## src/rtl/rv_lsu.sv

```systemverilog
// RV64 load/store unit: funct3/alignment check, lane-steered 8-byte bus requests, load extension.
// Latency accept->resp: error 1, store 2 + grant waits, load 3 + grant/rvalid waits; req_ready_o low while busy.
module rv_lsu #(
    parameter int XLEN = 64
) (
    input  logic            clk,
    input  logic            rst,
    input  logic            req_valid_i,
    input  logic            req_we_i,
    input  logic [2:0]      req_funct3_i,
    input  logic [XLEN-1:0] req_addr_i,
    input  logic [XLEN-1:0] req_wdata_i,
    output logic            req_ready_o,
    output logic            resp_valid_o,
    output logic [XLEN-1:0] resp_rdata_o,
    output logic            resp_err_o,
    output logic            mem_req_o,
    output logic            mem_we_o,
    output logic [XLEN-1:0] mem_addr_o,
    output logic [7:0]      mem_be_o,
    output logic [XLEN-1:0] mem_wdata_o,
    input  logic            mem_gnt_i,
    input  logic            mem_rvalid_i,
    input  logic [XLEN-1:0] mem_rdata_i
);

    typedef enum logic [1:0] {IDLE, REQ, WAIT} state_t;

    state_t          state;
    logic [2:0]      f3_q;
    logic [2:0]      off_q;

    logic [2:0]      off;
    logic            f3_bad;
    logic            misal;
    logic [7:0]      be_base;
    logic [XLEN-1:0] shifted;
    logic [XLEN-1:0] ld_ext;

    assign off         = req_addr_i[2:0];
    assign req_ready_o = (state == IDLE);
    assign f3_bad      = req_we_i ? req_funct3_i[2] : (req_funct3_i == 3'b111);

    // Size is funct3[1:0] for both loads and stores.
    always_comb begin
        misal   = 1'b0;
        be_base = 8'hFF;
        case (req_funct3_i[1:0])
            2'd0: begin misal = 1'b0;        be_base = 8'h01; end
            2'd1: begin misal = off[0];      be_base = 8'h03; end
            2'd2: begin misal = |off[1:0];   be_base = 8'h0F; end
            default: begin misal = |off;     be_base = 8'hFF; end
        endcase
    end

    assign shifted = mem_rdata_i >> {off_q, 3'b000};

    always_comb begin
        ld_ext = shifted;
        case (f3_q)
            3'b000:  ld_ext = {{(XLEN-8){shifted[7]}},   shifted[7:0]};
            3'b001:  ld_ext = {{(XLEN-16){shifted[15]}}, shifted[15:0]};
            3'b010:  ld_ext = {{(XLEN-32){shifted[31]}}, shifted[31:0]};
            3'b100:  ld_ext = {{(XLEN-8){1'b0}},         shifted[7:0]};
            3'b101:  ld_ext = {{(XLEN-16){1'b0}},        shifted[15:0]};
            3'b110:  ld_ext = {{(XLEN-32){1'b0}},        shifted[31:0]};
            default: ld_ext = shifted;
        endcase
    end

    always_ff @(posedge clk or posedge rst) begin
        if (rst) begin
            state        <= IDLE;
            f3_q         <= '0;
            off_q        <= '0;
            resp_valid_o <= 1'b0;
            resp_rdata_o <= '0;
            resp_err_o   <= 1'b0;
            mem_req_o    <= 1'b0;
            mem_we_o     <= 1'b0;
            mem_addr_o   <= '0;
            mem_be_o     <= '0;
            mem_wdata_o  <= '0;
        end else begin
            resp_valid_o <= 1'b0;
            resp_err_o   <= 1'b0;
            resp_rdata_o <= '0;
            case (state)
                IDLE: begin
                    if (req_valid_i) begin
                        if (f3_bad || misal) begin
                            resp_valid_o <= 1'b1;
                            resp_err_o   <= 1'b1;
                        end else begin
                            state       <= REQ;
                            f3_q        <= req_funct3_i;
                            off_q       <= off;
                            mem_req_o   <= 1'b1;
                            mem_we_o    <= req_we_i;
                            mem_addr_o  <= {req_addr_i[XLEN-1:3], 3'b000};
                            mem_be_o    <= be_base << off;
                            mem_wdata_o <= req_wdata_i << {off, 3'b000};
                        end
                    end
                end
                REQ: begin
                    if (mem_gnt_i) begin
                        mem_req_o <= 1'b0;
                        if (mem_we_o) begin
                            state        <= IDLE;
                            resp_valid_o <= 1'b1;
                        end else begin
                            state <= WAIT;
                        end
                    end
                end
                WAIT: begin
                    if (mem_rvalid_i) begin
                        state        <= IDLE;
                        resp_valid_o <= 1'b1;
                        resp_rdata_o <= ld_ext;
                    end
                end
                default: state <= IDLE;
            endcase
        end
    end

endmodule

```

## config.mk

```make
export PLATFORM = ihp-sg13g2
export DESIGN_NAME = rv_lsu
export DESIGN_NICKNAME = d
export VERILOG_FILES = /design/src/rtl/rv_lsu.sv
export SDC_FILE = /design/constraint.sdc
export NUM_CORES = 1
export LEC_CHECK = 0
export BUFFER_PORTS_ARGS = -buffer_cell sg13g2_buf_4
export CORE_UTILIZATION = 48
export DETAILED_ROUTE_END_ITERATION = 12
export GPL_ROUTABILITY_DRIVEN = 0
export PLACE_DENSITY_LB_ADDON = 0.15
export RECOVER_POWER = 25
export SLEW_MARGIN = 30
export SYNTH_ARGS = -nofsm -noshare
export SYNTH_HDL_FRONTEND = slang
export SYNTH_SLANG_ARGS = --single-unit
```

## constraint.sdc

```tcl
create_clock -name clk -period 4.25 [get_ports clk]
set_input_delay 0.85 -clock clk [delete_from_list [all_inputs] [get_ports clk]]
set_output_delay 0.85 -clock clk [all_outputs]
set_load 0.01 [all_outputs]
```

==> summary.txt, run 1 <==
Synthesis
  • Syn Inst Count: between 1k and 1.5k
  • Netlist Area Pre-Place: 0.0211 mm2
  • Main synth FF type: dfrbpq_1
  • Synth area leader: dfrbpq_1
  • Seq/Total Area, Yosys: 48.4%
  • Syn avg cell area: just under 20 um2
  • Count leader, synth: mux2_1
  • Most frequent cells after synthesis: 222 x mux2_1, 209 x dfrbpq_1, 87 x nor2_1
  • Share of Yosys cell area claimed by the top area cell type: between 40% and 50%
  • Syn. warnings: 1
  • Count of different cell masters after synthesis: 34
  • Top cells by area, synth: dfrbpq_1 48%, mux2_1 19%, a21oi_1 3.1%
  • #FFs+latches synth: about 210

Final layout
  • Multi-input logic area: 0.00915 mm2
  • Ant diodes: 0
  • Fin nets: roughly 1.8k
  • Layout Area Growth over Synthesis: 31.2%
  • Share of layout cells above drive strength 1: 27.7%
  • Storage cell area: about 0.01 mm2
  • Filler instances: 2131
  • Fin cells: about 1.6k

Routing
  • Drt first-iter violations: approximately 520
  • # DRC: 0
  • Vias: around 9.8k
  • 1st-pass router iterations: 4
  • DR vias/cell: about 6.2
  • Final wirelength: 55100 um
  • Antenna-violating nets left: 0
  • Wirelength per Cell: roughly 35 um

Global routing
  • Grt ovf: 0
  • First-pass GRT wire length: between 80000 and 90000 um
  • Global Route Usage Sum: a little under an eighth
  • Vias in the first global route: 10.3k
  • Largest net degree at the start of global routing: 9
  • Initial antenna violation count: 0

Timing
  • Pins over their fanout limit: 0
  • Fin Setup TNS: 0 ns
  • # setup viols final: 0
  • RSZ-0062 raised after global routing: false
  • Final Critical Period: around 2.5 ns
  • Slew Viols, Final: 0
  • Final Cycle Share: 58.8%
  • Hold WS: between 0.3 and 0.4 ns
  • Highest Clock Rate: between 300 and 400 MHz
  • Final hold vios: 0
  • Tightest Pin Transition: about 0.7 ns
  • Clock Skew: around 0.012 ns
  • Slew Limit Headroom: 72.2%

Floorplanning
  • DIE HEIGHT: around 240 um
  • IO Count: ~410
  • Die area: about 0.06 mm2
  • # rows: 55
  • Well tap count: 0
  • Core area: 0.0435 mm2
  • Die W: between 200 and 250 um
  • Effective utilization at floorplan: 48.6%

Power and ir drop
  • Peak VDD IR: 4520 uV
  • Leakage: 1220 nW
  • Pwr Density: around 260 mW/mm2

Clocking
  • Clock slew at reported path FFs: 0.03 ns
  • Hold-fix buffers, CTS: 0
  • Post-CTS sizing: 0
  • Total CTS buffers: 32
  • Worst-Skew Late Latency: between 0.3 and 0.4 ns
  • TritonCTS clock tree: built
  • CTS sink cnt: around 210
  • Clock Root Buffer: buf_8
  • Max H-tree Level: 2
  • Clock Path Buffers: 3
  • Setup Buffers After CTS: 0

Worst setup path
  • Worst Path Arrival: around 2.7 ns
  • Worst Setup Path Type: in2reg
  • Endpoint type of the worst setup path: flop
  • Crit path required time: between 4 and 5 ns
  • CP startpoint kind: input pin
  • Crit path max fanout: 8

Place
  • Dpl cells: 1534
  • Count of buffers from port buffering: between 400 and 500
  • Hpwl dp: ~47000 um

Flow run
  • Max cap viols: 0

Hold path
  • Hold Path Class: reg2reg

Outcome
  • Outcome: complete, no violations
-- kinds of logic (layout without fill, tap and decap cells) --
kind of cell,after synthesis,after routing,synth area share [%]
AND/OR/NAND/NOR,301,301,11.8
AO/OA/AOI/OAI,207,207,10.3
flip-flops,209,209,48.4
buffers and inverters,122,615,8.23
other,1,3,0.0343
multiplexers,234,234,21.1
-- layer usage --
metal | wire length [um] | up-vias | global-route usage (%)
Metal1 | - | 4921 | -
Metal2 | 28100 | 4618 | 28.5
Metal3 | 25300 | 244 | 19.2
Metal4 | 1660 | 0 | 0.173
Metal5 | 0 | - | 0
-- where the power goes --
part	internal, mW	switching (mW)	total (mW)
Sequential	3.32	0.217	3.54
Clock	1.07	0.564	1.64
Combinational	1.14	0.976	2.12
-- per-stage QoR --
stage / area [um2] / total power, mW / util (%) / setup slack [ns]
after floorplan: 21200 / 4.81 / - / 1.40
after global placement: 26500 / 5.67 / 60.9 / 1.54
after detailed placement: 26500 / 5.69 / 60.9 / 1.46
after CTS: 27900 / 7.33 / 64.2 / 1.79
after global routing: 27700 / 7.57 / 63.7 / 1.59
final: 27700 / 7.29 / 63.7 / 1.75
-- layout make-up --
cell class	instances	area share (%)
clock buffer	34	5.17
clock inverter	1	0.0196
inverter	25	0.497
multi-input combinational	742	33.0
sequential	209	36.9
tie	3	0.0785
timing repair buffer	555	24.3
-- sequential cells by signal, indices dropped and copies added, names as in the netlist, 2 cells and up --
signal,flops
off_q,3
mem_be_o,8
resp_rdata_o,64
f3_q,3
mem_addr_o,61
mem_wdata_o,64
state,2
-- worst max-delay path, cell delays in order --
cell and delay, ns:
buf_4 0.07, buf_1 0.13, nor3_2 0.17, nand4_1 0.19, a21oi_2 0.19, buf_1 0.23, buf_1 0.20, buf_1 0.17
buf_1 0.18, buf_1 0.18, nor2_1 0.06, a21oi_1 0.06
-- worst paths after layout --
path                       slack [ns]           start          endpoint  depth (start not counted)
max                              1.75   req_addr_i[1]   mem_wdata_o[47]                         12
min                              0.30  mem_wdata_o[8]    mem_wdata_o[8]                          2
max reg2reg                      2.00        off_q[0]  resp_rdata_o[58]                          7
min reg2reg                      0.30  mem_wdata_o[8]    mem_wdata_o[8]                          2
max in group asynchronous        2.10             rst   mem_wdata_o[54]                          6
min in group asynchronous        1.16             rst  resp_rdata_o[10]                          2
-- placed cells by master (no fill, tap or decap), types with 4 or more instances in the layout --
master	n
a21oi_1	73
a21oi_2	41
a22oi_1	37
and2_1	14
and3_1	4
buf_1	182
buf_16	29
buf_4	348
buf_8	5
dfrbpq_1	209
dlygate4sd2_1	25
inv_1	25
mux2_1	222
mux4_1	11
nand2_1	77
nand2b_1	20
nand3_1	37
nand3b_1	4
nor2_1	87
nor2b_1	8
nor3_1	24
o21ai_1	52
or2_1	15
Note: power is estimated with default switching activity, not from simulation.
==> inputs of run 2 (changes only) <==
==> constraint.sdc (replaced) <==
create_clock -name clk -period 2.1 [get_ports clk]
set_input_delay 0.42 -clock clk [delete_from_list [all_inputs] [get_ports clk]]
set_output_delay 0.42 -clock clk [all_outputs]
set_load 0.01 [all_outputs]
==> summary.txt, run 2 (synthesis gave the netlist of run 1 again) <==
Outcome
  • Outcome: complete, no violations

Routing
  • 1st-pass router iterations: 5 (+1)
  • Vias: 9885 (+1.0%)
  • # DRC: 0 (unchanged)
  • Drt first-iter violations: 562 (+7.9%)
  • Antenna-violating nets left: 0 (unchanged)
  • Wirelength per Cell: 35.5 um (+1.0%)
  • DR vias/cell: 6.25 (+0.21%)
  • Final wirelength: 56100 um (+1.9%)

Timing
  • Pins over their fanout limit: 0 (unchanged)
  • Tightest Pin Transition: 0.387 ns (-0.310 ns)
  • Slew Viols, Final: 0 (unchanged)
  • Final Critical Period: around 1.8 ns
  • Hold WS: 0.272 ns (-0.0280 ns)
  • Final hold vios: 0 (unchanged)
  • Highest Clock Rate: 555 MHz
  • Final setup margin: 0.297 ns (-1.45 ns)
  • Final Cycle Share: roughly 86%
  • Clock Skew: 0.0131 ns (+0.00123 ns)
  • Slew Limit Headroom: 84.6% (+12 points)
  • RSZ-0062 raised after global routing: false
  • Fin Setup TNS: 0 ns (unchanged)
  • # setup viols final: 0 (unchanged)

Floorplanning
  • Effective utilization at floorplan: 48.6% (unchanged)
  • Well tap count: 0 (unchanged)
  • DIE HEIGHT: 245 um (unchanged)
  • Die W: 245 um (unchanged)
  • IO Count: 406 (unchanged)
  • Core area: 0.0435 mm2 (unchanged)
  • Die area: 0.0600 mm2 (unchanged)
  • # rows: 55 (unchanged)

Global routing
  • First-pass GRT wire length: 81600 um (+1.5%)
  • Global Route Usage Sum: 12.0% (+0.25 points)
  • Initial antenna violation count: 0 (unchanged)
  • Grt ovf: 0 (unchanged)
  • Vias in the first global route: 10.3k (-0.53%)
  • Largest net degree at the start of global routing: 9 (unchanged)

Worst setup path
  • Crit-path cells: buf_1 -> buf_1 -> buf_1 -> buf_1 -> mux2_1 -> nor2_1 -> nor3_1 -> o21ai_1 -> a21oi_1
  • CP startpoint kind: flop
  • Worst Setup Path Type: reg2reg
  • Reg2Reg Depth: 9 (+2)
  • Startpoint of the worst-slack reg-to-reg timing path: off_q[0]
  • CP max stage cell: dfrbpq_1
  • Crit path max fanout: 8 (unchanged)
  • Most used cell, CP: buf_1
  • Largest stage delay, worst path: 0.29 ns (+0.06 ns)
  • R2R setup slack: 0.30 ns (-1.70 ns)
  • Crit path required time: 2.28 ns (-2.15 ns)
  • Endpoint type of the worst setup path: flop
  • Reg-to-reg critical path endpoint: resp_rdata_o[11]
  • Worst Path Arrival: 1.98 ns (-0.70 ns)

Hold path
  • Hold Path Class: in2reg
  • Min-delay src: mem_rvalid_i
  • Worst Hold End: state[1]
  • Hold Path Stages: 2 (unchanged)

Clocking
  • Clock slew at reported path FFs: 0.03 ns (about the same)
  • Hold-fix buffers, CTS: 0 (unchanged)
  • Total CTS buffers: 32 (unchanged)
  • CTS sink cnt: 209 (unchanged)
  • TritonCTS clock tree: built
  • Clock Root Buffer: buf_8
  • Max H-tree Level: 2 (unchanged)
  • Worst-Skew Late Latency: 0.31 ns (about the same)
  • Setup Buffers After CTS: 0 (unchanged)
  • Clock Path Buffers: 3 (unchanged)
  • Post-CTS sizing: 0 (unchanged)

Final layout
  • Share of layout cells above drive strength 1: 32.3% (+4.6 points)
  • Commonest non-fill, non-tap cell in the layout: buf_4
  • Largest regs: mem_wdata_o: 64 flops, resp_rdata_o: 64 flops, mem_addr_o: 61 flops
  • Final Cell Area: 0.0281 mm2 (+1.5%)
  • Fin nets: 1782 (+0.73%)
  • Post-layout util: 64.6% (+0.93 points)
  • Most frequent cells in the layout: 403 x buf_4, 222 x mux2_1, 209 x dfrbpq_1, 142 x buf_1, 87 x nor2_1
  • Layout Area Growth over Synthesis: 33.1%
  • Ant diodes: 0 (unchanged)
  • Fin cells: 1582 (+0.83%)
  • Filler instances: 2101 (-1.4%)

Power and ir drop
  • Pwr Density: 527 mW/mm2 (+100%)
  • Leakage: 1210 nW (-0.63%)
  • Peak VDD IR: 6920 uV (+53%)
  • Tot Pwr: 14.8 mW (+100%)

Flow run
  • Max cap viols: 0 (unchanged)

Place
  • Hpwl dp: 47500 um (+1.6%)
  • Count of buffers from port buffering: 402 (unchanged)
  • Dpl cells: 1547 (+0.85%)
  • Dpl ws: 0.242 ns (-1.22 ns)
  • Dpl cell area: 0.0267 mm2 (+0.82%)
## run 2: area by class of cell
class,instances,area [um2],share of cell area (%)
clock inverter,1,5.44,0.0194
multi-input combinational,742,9150,32.5
timing repair buffer,568,7140,25.4
sequential,209,10200,36.4
inverter,25,138,0.490
tie,3,21.8,0.0774
clock buffer,34,1430,5.10
## run 2: worst max-delay path by stage
stage	slack (ns)	startpoint	cells past startpoint	end
floorplan	0.55	rst	1	f3_q[0]
global placement	0.33	req_addr_i[0]	9	mem_wdata_o[5]
detailed placement	0.24	req_addr_i[0]	9	mem_wdata_o[62]
CTS	0.32	off_q[0]	9	resp_rdata_o[11]
global route	0.20	off_q[0]	9	resp_rdata_o[11]
finish	0.30	off_q[0]	9	resp_rdata_o[11]
## run 2: worst max-delay path: cells and delay by family, from the launching register on
kind | cells | cell delay [ns]
multiplexers | 1 | 0.22
AO/OA/AOI/OAI | 2 | 0.19
flip-flops | 1 | 0.29
AND/OR/NAND/NOR | 2 | 0.11
buffers and inverters | 4 | 0.86
## run 2: per-layer routing
| layer | global-route usage, % | part of all wire, % | vias to the layer above | wire, um |
|---|---|---|---|---|
| Metal1 | - | - | 4956 | - |
| Metal4 | 0.159 | 3.0 | 0 | 1680 |
| Metal5 | 0 | 0 | - | 0 |
| Metal3 | 19.5 | 46 | 187 | 25900 |
| Metal2 | 29.2 | 51 | 4742 | 28500 |
## run 2: report_power, final
group | switching [mW] | internal [mW] | total [mW]
logic | 1.98 | 2.36 | 4.34
registers | 0.448 | 6.72 | 7.17
clock network | 1.15 | 2.17 | 3.32
==> inputs of run 3 (changes only) <==
--- a/config.mk
+++ b/config.mk
@@ -6,7 +6,7 @@
 export NUM_CORES = 1
 export LEC_CHECK = 0
 export BUFFER_PORTS_ARGS = -buffer_cell sg13g2_buf_4
-export CORE_UTILIZATION = 48
+export CORE_UTILIZATION = 50
 export DETAILED_ROUTE_END_ITERATION = 12
 export GPL_ROUTABILITY_DRIVEN = 0
 export PLACE_DENSITY_LB_ADDON = 0.15
==> constraint.sdc (replaced) <==
create_clock -name clk -period 2.3 [get_ports clk]
set_input_delay 0.46 -clock clk [delete_from_list [all_inputs] [get_ports clk]]
set_output_delay 0.46 -clock clk [all_outputs]
set_load 0.01 [all_outputs]
==> summary.txt, run 3 (synthesis gave the netlist of run 1 again) <==
Global routing
  • Vias in the first global route: 10.5k (+2.0%)
  • Largest net degree at the start of global routing: 9 (unchanged)
  • First-pass GRT wire length: 81800 um (+0.19%)
  • Initial antenna violation count: 0 (unchanged)
  • Grt ovf: 0 (unchanged)
  • Global Route Usage Sum: 12.4% (+0.47 points)

Clocking
  • Post-CTS sizing: 0 (unchanged)
  • Worst-Skew Late Latency: 0.31 ns (about the same)
  • Clock Path Buffers: 3 (unchanged)
  • Setup Buffers After CTS: 0 (unchanged)
  • Clock Root Buffer: buf_8
  • Clock slew at reported path FFs: 0.03 ns (about the same)
  • CTS sink cnt: 209 (unchanged)
  • TritonCTS clock tree: built
  • Max H-tree Level: 2 (unchanged)
  • Total CTS buffers: 32 (unchanged)
  • Hold-fix buffers, CTS: 0 (unchanged)

Routing
  • Vias: 9977 (+0.93%)
  • 1st-pass router iterations: 5 (unchanged)
  • DR vias/cell: 6.31 (+1.1%)
  • Drt first-iter violations: 666 (+19%)
  • Wirelength per Cell: 35.3 um (-0.39%)
  • Final wirelength: 55800 um (-0.52%)
  • Antenna-violating nets left: 0 (unchanged)
  • # DRC: 0 (unchanged)

Final layout
  • Largest regs: mem_wdata_o: 64 flops, resp_rdata_o: 64 flops, mem_addr_o: 61 flops
  • Layout Area Growth over Synthesis: 32.7%
  • Commonest non-fill, non-tap cell in the layout: buf_4
  • Share of layout cells above drive strength 1: 31.3% (-1.0 points)
  • Ant diodes: 0 (unchanged)
  • Fin nets: 1780 (-0.11%)
  • Fin cells: 1580 (-0.13%)
  • Most frequent cells in the layout: 398 x buf_4, 222 x mux2_1, 209 x dfrbpq_1, 153 x buf_1, 87 x nor2_1

Worst setup path
  • Crit path required time: 2.47 ns (+0.19 ns)
  • Endpoint type of the worst setup path: flop
  • CP startpoint kind: input pin
  • Worst Path Arrival: 2.17 ns (+0.19 ns)
  • Reg2Reg Depth: 9 (unchanged)
  • Worst Setup Path Type: in2reg
  • Crit path max fanout: 8 (unchanged)

Floorplanning
  • Effective utilization at floorplan: 50.5% (+1.9 points)
  • # rows: 54 (-1.8%)
  • Core area: 0.0418 mm2 (-3.8%)
  • DIE HEIGHT: 241 um (-1.7%)
  • Die area: 0.0579 mm2 (-3.4%)
  • Die W: 241 um (-1.7%)
  • Well tap count: 0 (unchanged)
  • IO Count: 406 (unchanged)

Power and ir drop
  • Peak VDD IR: 9140 uV (+32%)
  • Leakage: 1110 nW (-8.0%)
  • Pwr Density: 483 mW/mm2 (-8.3%)

Place
  • Dpl cells: 1545 (-0.13%)
  • Hpwl dp: 47400 um (-0.14%)
  • Count of buffers from port buffering: 402 (unchanged)

Hold path
  • Hold Path Stages: 2 (unchanged)
  • Hold Path Class: reg2reg

Timing
  • Slew Viols, Final: 0 (unchanged)
  • Fin Setup TNS: 0 ns (unchanged)
  • Clock Skew: 0.0205 ns (+0.00740 ns)
  • RSZ-0062 raised after global routing: false
  • Pins over their fanout limit: 0 (unchanged)
  • # setup viols final: 0 (unchanged)
  • Final Cycle Share: ~87%
  • Highest Clock Rate: 500 MHz
  • Tightest Pin Transition: 0.458 ns (+0.0710 ns)
  • Final hold vios: 0 (unchanged)
  • Final Critical Period: approximately 2 ns
  • Slew Limit Headroom: 81.7% (-2.8 points)

Flow run
  • Max cap viols: 0 (unchanged)

Outcome
  • Outcome: complete, no violations
[run 3: cell types whose count changed in the layout (fill, tap and decap cells not counted), sizes merged]
cell / change
buf: -5
dlygate4sd2: +3
[run 3: final cells by class]
class,count,area (um2)
timing repair buffer,566,7070
clock buffer,34,1430
fill,1948,13800
sequential,209,10200
inverter,25,138
tie,3,21.8
clock inverter,1,5.44
multi-input combinational,742,9140
[run 3: stage by stage]
stage                     hold slack [ns]  utilization, %  instance area [um2]  total power, mW  setup slack (ns)
final                               0.302            67.1                28100             13.6             0.299
after global routing                0.282            67.1                28100             14.1             0.192
after CTS                           0.291            67.2                28100             13.6             0.499
after detailed placement            0.296            63.7                26700             10.6             0.197
after global placement              0.290            63.7                26600             10.5             0.487
after floorplan                     0.266               -                21200             8.88             0.714
[run 3: path summary, 6_finish.rpt]
kind                                start          endpoint  slack, ns
max                         req_addr_i[1]   mem_wdata_o[14]       0.30
min                        mem_wdata_o[4]    mem_wdata_o[4]       0.30
max reg2reg                      off_q[1]  resp_rdata_o[60]       0.48
min reg2reg                mem_wdata_o[4]    mem_wdata_o[4]       0.30
max in group asynchronous             rst    mem_addr_o[58]       0.80
min in group asynchronous             rst    mem_addr_o[61]       0.66
[run 3: critical path: stages]
cell,delay (ns)
buf_1,0.15
nor3_1,0.23
nand4_1,0.22
a21oi_2,0.22
buf_8,0.13
buf_1,0.24
buf_1,0.22
buf_1,0.15
nand3_1,0.10
o21ai_1,0.05
[run 3: per-layer routing]
metal / part of all wire, % / routed length [um] / global-route usage, %
Metal4: 3.7 / 2040 / 0.272
Metal5: 0.16 / 90 / 0.0660
Metal2: 53 / 29400 / 31.5
Metal3: 43 / 24300 / 19.2
[run 3: report_power, final]
group          switching, mW  internal (mW)
Clock                   1.05           1.98
Combinational           1.83           2.14
Sequential             0.420           6.14
Total                   3.30           10.3
